$ cat src/rtl/stream_pkg.sv
// Shared types and constants for the two-way stream fork and its per-branch buffer.
package stream_pkg;

    typedef logic [1:0] cnt2_t;

    localparam int unsigned SKID_DEPTH = 2;
    localparam cnt2_t       CNT_FULL   = cnt2_t'(SKID_DEPTH);

    function automatic logic cnt_full(input cnt2_t c);
        return c == CNT_FULL;
    endfunction

endpackage

$ cat src/rtl/stream_skid2.sv
// Two-entry FIFO used per fork branch; head beat and fill count come straight from registers.
module stream_skid2
    import stream_pkg::*;
#(
    parameter int unsigned DW = 32
) (
    input  logic          clk,
    input  logic          reset_n,
    input  logic          push,
    input  logic          pop,
    input  logic [DW-1:0] din,
    output logic [DW-1:0] dout,
    output cnt2_t         count
);

    logic [DW-1:0] r_head;
    logic [DW-1:0] r_tail;
    cnt2_t         r_count;

    logic          w_push_ok;
    logic          w_pop_ok;
    cnt2_t         w_after_pop;
    cnt2_t         w_count_d;
    logic [DW-1:0] w_head_d;
    logic [DW-1:0] w_tail_d;

    always_comb begin
        w_push_ok   = push && !cnt_full(r_count);
        w_pop_ok    = pop && (r_count != '0);
        w_after_pop = r_count - cnt2_t'(w_pop_ok);
        w_head_d    = r_head;
        w_tail_d    = r_tail;
        if (w_pop_ok) begin
            w_head_d = r_tail;
        end
        // New beat lands in the first slot left free after this cycle's pop.
        if (w_push_ok) begin
            if (w_after_pop == '0) begin
                w_head_d = din;
            end else begin
                w_tail_d = din;
            end
        end
        w_count_d = w_after_pop + cnt2_t'(w_push_ok);
    end

    always_ff @(posedge clk) begin
        if (!reset_n) begin
            r_head  <= '0;
            r_tail  <= '0;
            r_count <= '0;
        end else begin
            r_head  <= w_head_d;
            r_tail  <= w_tail_d;
            r_count <= w_count_d;
        end
    end

    assign dout  = r_head;
    assign count = r_count;

endmodule

$ cat src/rtl/stream_fork2.sv
// Duplicates every accepted input beat onto two independently draining output branches.
module stream_fork2
    import stream_pkg::*;
#(
    parameter int unsigned DW = 32
) (
    input  logic          clk,
    input  logic          reset_n,
    input  logic          i_valid,
    output logic          i_ready,
    input  logic [DW-1:0] i_data,
    output logic          o0_valid,
    input  logic          o0_ready,
    output logic [DW-1:0] o0_data,
    output logic          o1_valid,
    input  logic          o1_ready,
    output logic [DW-1:0] o1_data
);

    cnt2_t w_cnt0;
    cnt2_t w_cnt1;
    logic  w_push;
    logic  w_pop0;
    logic  w_pop1;

    // Ready depends only on registered counts, never on downstream ready or i_valid.
    assign i_ready  = reset_n && !cnt_full(w_cnt0) && !cnt_full(w_cnt1);
    assign w_push   = i_valid && i_ready;
    assign o0_valid = (w_cnt0 != '0);
    assign o1_valid = (w_cnt1 != '0);
    assign w_pop0   = o0_valid && o0_ready;
    assign w_pop1   = o1_valid && o1_ready;

    stream_skid2 #(
        .DW (DW)
    ) u_skid0 (
        .clk     (clk),
        .reset_n (reset_n),
        .push    (w_push),
        .pop     (w_pop0),
        .din     (i_data),
        .dout    (o0_data),
        .count   (w_cnt0)
    );

    stream_skid2 #(
        .DW (DW)
    ) u_skid1 (
        .clk     (clk),
        .reset_n (reset_n),
        .push    (w_push),
        .pop     (w_pop1),
        .din     (i_data),
        .dout    (o1_data),
        .count   (w_cnt1)
    );

endmodule

$ cat config.mk
export PLATFORM = asap7
export DESIGN_NAME = stream_fork2
export DESIGN_NICKNAME = d
export VERILOG_FILES = /design/src/rtl/stream_pkg.sv /design/src/rtl/stream_skid2.sv /design/src/rtl/stream_fork2.sv
export SDC_FILE = /design/constraint.sdc
export NUM_CORES = 1
export LEC_CHECK = 0
export BUFFER_PORTS_ARGS = -buffer_cell BUFx2_ASAP7_75t_R
export CAP_MARGIN = 20
export CORE_AREA = 1 1 13.5 13.7
export CORNER = BC
export DETAILED_ROUTE_END_ITERATION = 10
export DIE_AREA = 0 0 14.5 14.7
export PLACE_DENSITY = 0.88
export SETUP_SLACK_MARGIN = 15.0
export SLEW_MARGIN = 15
export SYNTH_ARGS = -nofsm -noshare
export SYNTH_HDL_FRONTEND = slang
export SYNTH_SLANG_ARGS = --single-unit
export TNS_END_PERCENT = 100
$ cat constraint.sdc
# times in ps, capacitances in fF
create_clock -name clk -period 520 [get_ports clk]
set_input_delay 26 -clock clk [delete_from_list [all_inputs] [get_ports clk]]
set_output_delay 26 -clock clk [all_outputs]
set_load 1 [all_outputs]
== Yosys cells after proc, flatten, opt, wreduce, memory -nomap -nowiden ==
Index checks and enable logic that the tools add are counted.

* Order comparisons: 0
* Div/mod/pow operators: 0
* Bitwise logic cells: 2
* Multipliers: 0
* Shifts and indexed selects: 0
* Equal/unequal tests: 2
* Mux-type cells: 6
* Add/sub/neg operators: 4
* Reductions and logical operators: 17

{| class="wikitable"
|+ Operators by type and width
! cell !! count
|-
| $mux 32 || 6
|-
| $logic_and 1x1->1 || 9
|-
| $add 2x1->2 || 2
|-
| $eq 2x2->1 const B || 2
|-
| $logic_not 2->1 || 2
|-
| $reduce_and 2->1 || 2
|-
| $reduce_bool 2->1 || 2
|-
| $sub 2x1->2 || 2
|-
| $logic_not 1->1 || 2
|-
| $not 1->1 || 2
|}

* Bits in latches: 0
* Output and inout bits: 67
* RAM bits: 0
* Bits in read-only memories: 0
* Register bits: 132
* Input port bits: 37
* Word-level logic and storage cells: 37
* Memories: 0

== Logic depth before layout (Yosys ltp) ==
Gate-level depths: netlist (run 1).

* Word-level depth: 7
* Depth in mapped cells: 7
* Mapped depth without buffers: 4

== By module ==
A second synthesis (run 1) with hierarchy kept.

* Cells, all modules: 691
* Area total of the unflattened synthesis: 94.580 µm²

{| class="wikitable"
|+ Modules (own cells, without submodules)
! module !! area each (µm²) !! sequential area each (µm²) !! cells an instance !! times used
|-
| stream_skid2 || 46.641 || 19.246 || 341 || 2
|-
| stream_fork2 || 1.298 || 0.000 || 9 || 1
|}

== Worst setup path after synthesis (run 1) ==
OpenSTA, ideal clock, no wires.

* Path type: reg2reg
* Start: register u_skid0.r_count[1], in the netlist u_skid0.count[1]
* End: register u_skid0.r_tail[10]
* Stages on the path, launching flop included: 7
* Setup time: 15.2 ps
* Path buffers: 2
* Data required time: 504.8 ps
* Data arrival time: 184.7 ps
* Slack: 320.1 ps
* Period minus slack after synthesis: 199.9 ps
* Path through: DFFHQNx1 -> INVx1 -> AOI221x1 -> BUFx6f -> NAND2x2 -> BUFx3 -> OA211x2

* Word-level cells in the longest chain between the ends: 7
* Elaborated cells between the ends (all ways): 13
* Classes of those cells: add/sub (1); eq/ne (1); bitwise (1); reduce/logical (10)

{| class="wikitable"
|+ Ends and longest elaborated chain
! item !! RTL line !! text
|-
| start, declared || stream_skid2.sv:18 || <nowiki>cnt2_t r_count;</nowiki>
|-
| start signal, assigned || stream_skid2.sv:55 || <nowiki>r_count <= w_count_d;</nowiki>
|-
| $reduce_bool 2->1 or $eq 2x2->1 (tied branches) || stream_skid2.sv:29, stream_fork2.sv:29, stream_pkg.sv:10 ||
|-
| $logic_and 1x1->1 or $logic_not 1->1 (tied branches) || stream_fork2.sv:31, stream_skid2.sv:28, stream_fork2.sv:27 ||
|-
| $logic_and 1x1->1 (on tied branches) || stream_skid2.sv:29, stream_fork2.sv:27 ||
|-
| $sub 2x1->2 or $logic_and 1x1->1 (tied branches) || stream_skid2.sv:30, stream_fork2.sv:27 ||
|-
| $logic_not 2->1 or $logic_and 1x1->1 (tied branches) || stream_skid2.sv:38, stream_fork2.sv:28 ||
|-
| $not 1->1 (no source line) or $logic_and 1x1->1 (tied branches) || -- ||
|-
| $reduce_and 2->1 (no source line) * || -- ||
|-
| end signal, assigned || stream_skid2.sv:54 || <nowiki>r_tail <= w_tail_d;</nowiki>
|-
| end, declared || stream_skid2.sv:17 || <nowiki>logic [DW-1:0] r_tail;</nowiki>
|}

Mark *: on every way between the ends. The rest lies on a longest branch, timed or not.
A chain may end at the register's enable or synchronous reset.

== Worst setup path after layout (run 1) ==
* Start: input port reset_n
* End: register u_skid0.r_tail[31]

* Word-level cells in the longest chain between the ends: 5

{| class="wikitable"
|+ Ends and longest elaborated chain
! item !! RTL line !! text
|-
| start, declared || stream_fork2.sv:8 || <nowiki>input logic reset_n,</nowiki>
|-
| $logic_and 1x1->1 (2 in a row) || stream_fork2.sv:27 || <nowiki>assign i_ready = reset_n && !cnt_full(w_cnt0) && !cnt_full(w_cnt1);</nowiki>
|-
| $logic_and 1x1->1 || stream_fork2.sv:28 || <nowiki>assign w_push = i_valid && i_ready;</nowiki>
|-
| $logic_and 1x1->1 || stream_skid2.sv:28 || <nowiki>w_push_ok = push && !cnt_full(r_count);</nowiki>
|-
| $reduce_and 2->1 (no source line) || -- ||
|}

Several ways; a longest one is shown, not always the timed one.

==> metrics.txt, run 1 <==
port bufs=between 100 and 150; Max VDD drop=3190 uV; row count=46; slowest library cell on the worst path=NAND2x2; Setup-failing EPs final=0; wl on M2=641 um; first-pass GRT wire length=3100 um; cells after synthesis=683; clk sinks=132; Die Y=14.7 um; Synth warnings=1; Fillers=between 700 and 800; io pins=104; largest net degree at the start of global routing=72; total global-route track usage=0.114; vias in the first global route=6,479; Initial DRC Count=291; total of max-cap violations=0; CTS tree=built; ant diodes=0; routed wl M3=976 um; Tightest Pin Transition=roughly 190 ps; H-tree depth=4; CP max FO=71; Fmax=between 3000 and 4000 MHz; Final Hold Fails=0; post-synthesis cell area=84.5 um2; Slew Limit Fails=0; Synth Net Count=720; DRT Pass-1 Iters=4; cell count after placement=823; Post-Route WL=1940 um; skew final=approximately 3.1 ps; PostCTS Resize Cnt=0; Final GP Congestion=roughly 0.53; WL M4=246 um; M2 usage=0.233; Final min period=315 ps; filler-free cell count of the finished design=945; CP Data Required Time=567 ps; die area=between 200 and 250 um2; cell area power density=9750 mW/mm2; Hold Crit Class=primary input to flip-flop; DRC Markers=0; crit-path max cell delay=82 ps; Slew headroom=0.407; Avg Cell Area, Syn=0.124 um2; Leakage Power=between 60 and 70 nW; post-DP HPWL=1140 um; Clock Latency Late Sink=61 ps; GRT busiest layer=M3; cell mode on critical path=NAND2x2; post-route ant nets=0; Synth top area share=0.456; total number of vias=~6,900; startpoint types=primary input; RSZ-0062 raised after global routing=false; CTS Buffer Depth=2; Setup TNS=0 ps; #FFs+latches synth=132; gr ovfl total=0; Reg clk slew, reported paths=11 ps; Final Cycle Share=0.606; clock root buffer=BUFx4; top_reg_cell synth=DFFHQNx1; cts bufs inserted=17; Worst EP arrival=362 ps; vias per inst=a little over 7; async set-or-reset flop fraction in the synthesized netlist=0; Synth area leaders=DFFHQNx1 46%, AO21x1 14%, OA211x2 9.1%; Initial Utilization=0.545; status=complete, no violations; crit-path cells=BUFx2 > NAND2x2 > AOI221x1 > BUFx3 > NAND2x2 > OA211x2; mean routed wirelength per cell=between 2 and 2.5 um; CP Class=primary input to flip-flop; Synth-to-Final Area Change=21.4%; area leader, netlist=DFFHQNx1; M4 usage=0.0400; chip width=14.5 um; NumNets Final=879; Power Total=1.00 mW; Worst setup EP type=flip-flop; share of cells above drive strength 1=0.354; core area=155 um2; M3 GRT Util=0.242; Seq/Total Area, Yosys=0.456; Distinct cells, synth=20
per-stage QoR:
stage | hold WS (ps) | util | worst slack [ps] | area, um2
6_report | 5.95 | 0.662 | 205 | 103
5_1_grt | 2.55 | 0.662 | 221 | 103
2_1_floorplan | 28.6 | - | 320 | 84.5
4_1_cts | 0.00893 | 0.660 | 234 | 102
3_5_place_dp | 44.6 | 0.585 | 192 | 90.6
3_3_place_gp | 44.3 | 0.585 | 200 | 90.6
synthesized netlist by cell type, types with 2 or more instances:
| library cell | instances |
|---|---|
| AND3x1 | 4 |
| AOI211x1 | 2 |
| INVx1 | 134 |
| OR3x1 | 4 |
| AO32x1 | 64 |
| AO21x1 | 131 |
| AND2x2 | 2 |
| NAND2x2 | 2 |
| NAND2x1 | 70 |
| BUFx2 | 53 |
| DFFHQNx1 | 132 |
| BUFx3 | 7 |
| OA211x2 | 66 |
| NOR2x1 | 4 |
| OAI21x1 | 3 |
logic make-up after synthesis:
group	share of synthesized area
AOI/OAI and AO/OA	0.327
buffers and inverters	0.124
DFF	0.456
and+or+nand+nor	0.0932
layout by cell type, fill, tap and decap left out:
| cell type | n |
|---|---|
| BUFx2 | 197 |
| INVx1 | 134 |
| DFFHQNx1 | 132 |
| AO21x1 | 131 |
| NAND2x1 | 70 |
| OA211x2 | 66 |
| AO32x1 | 64 |
| BUFx10 | 16 |
| BUFx4f | 7 |
| BUFx3 | 6 |
| NOR2x1 | 4 |
| AND3x1 | 4 |
| OR3x1 | 4 |
| BUFx12 | 4 |
| OAI21x1 | 3 |
| AND2x2 | 2 |
| NAND2x2 | 2 |
| AOI211x1 | 2 |
| AOI221x1 | 1 |
| AND5x1 | 1 |
| OA21x2 | 1 |
| OR5x1 | 1 |
| BUFx4 | 1 |
power breakdown:
part | leakage (nW) | internal (mW) | switching [mW]
combinational | 39.8 | 0.0788 | 0.0776
sequential | 21.5 | 0.418 | 0.00980
clock | 4.82 | 0.270 | 0.146
critical path: cells and delay by family:
kind / cells / cell delay (ps)
and+or+nand+nor: 2 / 119
buffers and inverters: 2 / 96
AOI/OAI and AO/OA: 2 / 56
state kept, by name (all words and copies together) (netlist names):
| signal | flops |
|---|---|
| u_skid0.dout | 32 |
| u_skid0.r_tail | 32 |
| u_skid1.dout | 32 |
| u_skid1.r_tail | 32 |
| u_skid0.count | 2 |
| u_skid1.count | 2 |
area by class of cell:
| type | count | area [um2] | area share |
|---|---|---|---|
| sequential | 132 | 38.5 | 0.375 |
| multi-input combinational | 356 | 35.5 | 0.346 |
| timing repair buffer | 201 | 14.7 | 0.144 |
| inverter | 134 | 5.86 | 0.0572 |
| clock buffer | 30 | 5.26 | 0.0513 |
| tap | 92 | 2.68 | 0.0262 |
layer usage:
metal,up-vias,share of wire
M1,2661,-
M5,0,0.039
M2,3576,0.33
M3,536,0.50
M4,84,0.13
M7,-,0
M6,0,0
path summary, 6_finish.rpt:
path / cells after the start / slack, ps / to / from
max: 6 / 205 / u_skid0.r_tail[31] / reset_n
min: 4 / 6 / u_skid1.dout[4] / i_data[4]
min reg2reg: 2 / 50 / u_skid0.dout[19] / u_skid0.r_tail[19]
max reg2reg: 5 / 207 / u_skid0.r_tail[31] / u_skid0.count[1]
timing repair:
| item | in CTS | in global routing |
|---|---|---|
| setup buffers | 0 | 0 |
| hold buffers | 87 | 5 |
| endpoints found under the hold margin | 129 | 10 |
Note: power is estimated with default switching activity, not from simulation.
==> inputs of run 2 (changes only) <==
- CORE_AREA: 1 1 13.5 13.7 -> 1 1 13.9 14.1
- DIE_AREA: 0 0 14.5 14.7 -> 0 0 14.9 15.1
- PLACE_DENSITY: 0.88 -> 0.87
- clock period: 520 -> 265 ps (I/O delays scaled with it)
==> metrics.txt, run 2 (synthesized netlist as in run 1, its figures left out) <==
status=complete, no violations; largest net degree at the start of global routing=70 (-2.8%); Die Y=15.1 um (+2.7%); Worst Slack Setup Final=34.7 ps (-170 ps); Slew headroom=0.548 (+0.141); most common cell after layout, fill and taps aside=BUFx2; Worst setup EP type=output port; clk sinks=132 (unchanged); utilization after layout=0.651 (-0.0105); Tightest Pin Transition=145 ps (-45.1 ps); Reg clk slew, reported paths=11 ps (about the same); RSZ-0062 raised after global routing=false; share of cells above drive strength 1=0.394 (+0.0398); CTS Buffer Depth=2 (unchanged); Fillers=800 (+4.7%); cell area power density=20,400 mW/mm2 (+110%); post-DP HPWL=1170 um (+2.6%); DRC Markers=0 (unchanged); worst path bufs/invs=2 (unchanged); design area=108 um2 (+5.8%); Worst EP arrival=217 ps (-145 ps); CP Data Required Time=252 ps (-315 ps); cts bufs inserted=17 (unchanged); DRT Pass-1 Iters=4 (unchanged); post-route ant nets=0 (unchanged); Leakage Power=71.1 nW (+7.5%); worst hold start=o0_ready; Power Total=2.21 mW (+120%); cell family contributing the most delay on the critical path=flip-flops; vias in the first global route=6,736 (+4.0%); Post-CTS Setup Inserts=0 (unchanged); Final Cycle Share=0.869; crit path launch=u_skid1.count[0]; CP max FO=33 (-54%); Fmax=4340 MHz; routed wl M3=985 um (+0.92%); Post-Route WL=2000 um (+2.8%); Multi-input gate area=35.5 um2 (unchanged); Clock Latency Late Sink=62 ps (about the same); io pins=104 (unchanged); chip width=14.9 um (+2.8%); Hold Crit Class=primary input to flip-flop; ant diodes=0 (unchanged); first-pass GRT wire length=3170 um (+2.5%); WL M4=258 um (+4.9%); Post-DP Area=91.8 um2 (+1.4%); Slew Limit Fails=0 (unchanged); Setup TNS=0 ps (unchanged); crit-path cells=NAND2x1 > BUFx3 > BUFx2; Final GP Congestion=0.567 (+6.4%); CP Class=flip-flop to output port; row count=48 (+4.3%); clock root buffer=BUFx4; Worst Hold Slack=2.23 ps (-3.72 ps); NumNets Final=933 (+6.1%); Register Area=38.5 um2 (unchanged); reg2reg start=u_skid0.count[1]; filler-free cell count of the finished design=1,005 (+6.3%); Initial DRC Count=186 (-36%); Initial Utilization=0.507 (-0.0381); mean routed wirelength per cell=1.99 um (-3.3%); Setup-failing EPs final=0 (unchanged); Synth-to-Final Area Change=28.4%; total of max-cap violations=0 (unchanged); Max VDD drop=5570 uV (+74%); total global-route track usage=0.109 (-0.00470); wl on M2=688 um (+7.3%); skew final=2.99 ps (-0.114 ps); die area=225 um2 (+5.6%); pre-CTS WS=46.9 ps (-145 ps); cell count after placement=839 (+1.9%); slowest library cell on the worst path=DFFHQNx1; H-tree depth=4 (unchanged); gr ovfl total=0 (unchanged); crit-path max cell delay=63 ps (-19 ps); Final min period=230 ps; core area=167 um2 (+7.5%); hold buffers post-CTS=134 (+54%); commonest non-fill, non-tap cells in the layout=238 x BUFx2, 134 x INVx1, 132 x DFFHQNx1, 131 x AO21x1, 70 x NAND2x1; vias per inst=7.11 (-2.0%); CTS tree=built; Final Hold Fails=0 (unchanged); total number of vias=7,145 (+4.2%); PostCTS Resize Cnt=0 (unchanged); port bufs=103 (unchanged); startpoint types=flip-flop
## run 2: changes by cell type in the layout (fill, tap and decap cells not counted)
| cell | before | now |
|---|---|---|
| BUFx24 | 0 | 5 |
| INVx3 | 0 | 2 |
| INVx5 | 0 | 1 |
| BUFx12 | 4 | 3 |
| BUFx4f | 7 | 2 |
| BUFx3 | 6 | 17 |
| BUFx2 | 197 | 238 |
| INVx6 | 0 | 1 |
| BUFx6f | 0 | 1 |
## run 2: area by class of cell
cell class                      count  share of cell area
Tap cell                           96              0.0258
Clock buffer                       28              0.0605
Inverter                          134              0.0540
Clock inverter                      4             0.00336
Timing Repair Buffer              255               0.174
Sequential cell                   132               0.355
Multi-Input combinational cell    356               0.327
## run 2: power by group
| part | switching, mW | internal, mW | total (mW) |
|---|---|---|---|
| combinational | 0.159 | 0.174 | 0.333 |
| clock | 0.330 | 0.715 | 1.04 |
| sequential | 0.0187 | 0.819 | 0.837 |
## run 2: path summary, 6_finish.rpt
path	to	slack, ps	cells past startpoint
worst min register to register	u_skid0.dout[0]	48	2
worst min-delay path	u_skid0.count[1]	2	5
worst max register to register	u_skid1.r_tail[14]	44	5
worst max-delay path	o1_valid	35	3
## run 2: layer usage
metal / GRT usage / up-vias / part of all wire
M1: - / 2771 / -
M2: 0.233 / 3746 / 0.34
M3: 0.227 / 551 / 0.49
M4: 0.0372 / 77 / 0.13
M5: 0.0316 / 0 / 0.032
M6: 0 / 0 / 0
M7: 0 / - / 0
## run 2: worst reg2reg max path, stage by stage, from the launching register on
cell and delay [ps]:
DFFHQNx1 48, INVx1 24, AOI221x1 24, BUFx3 51, AO21x1 45, OA211x2 26
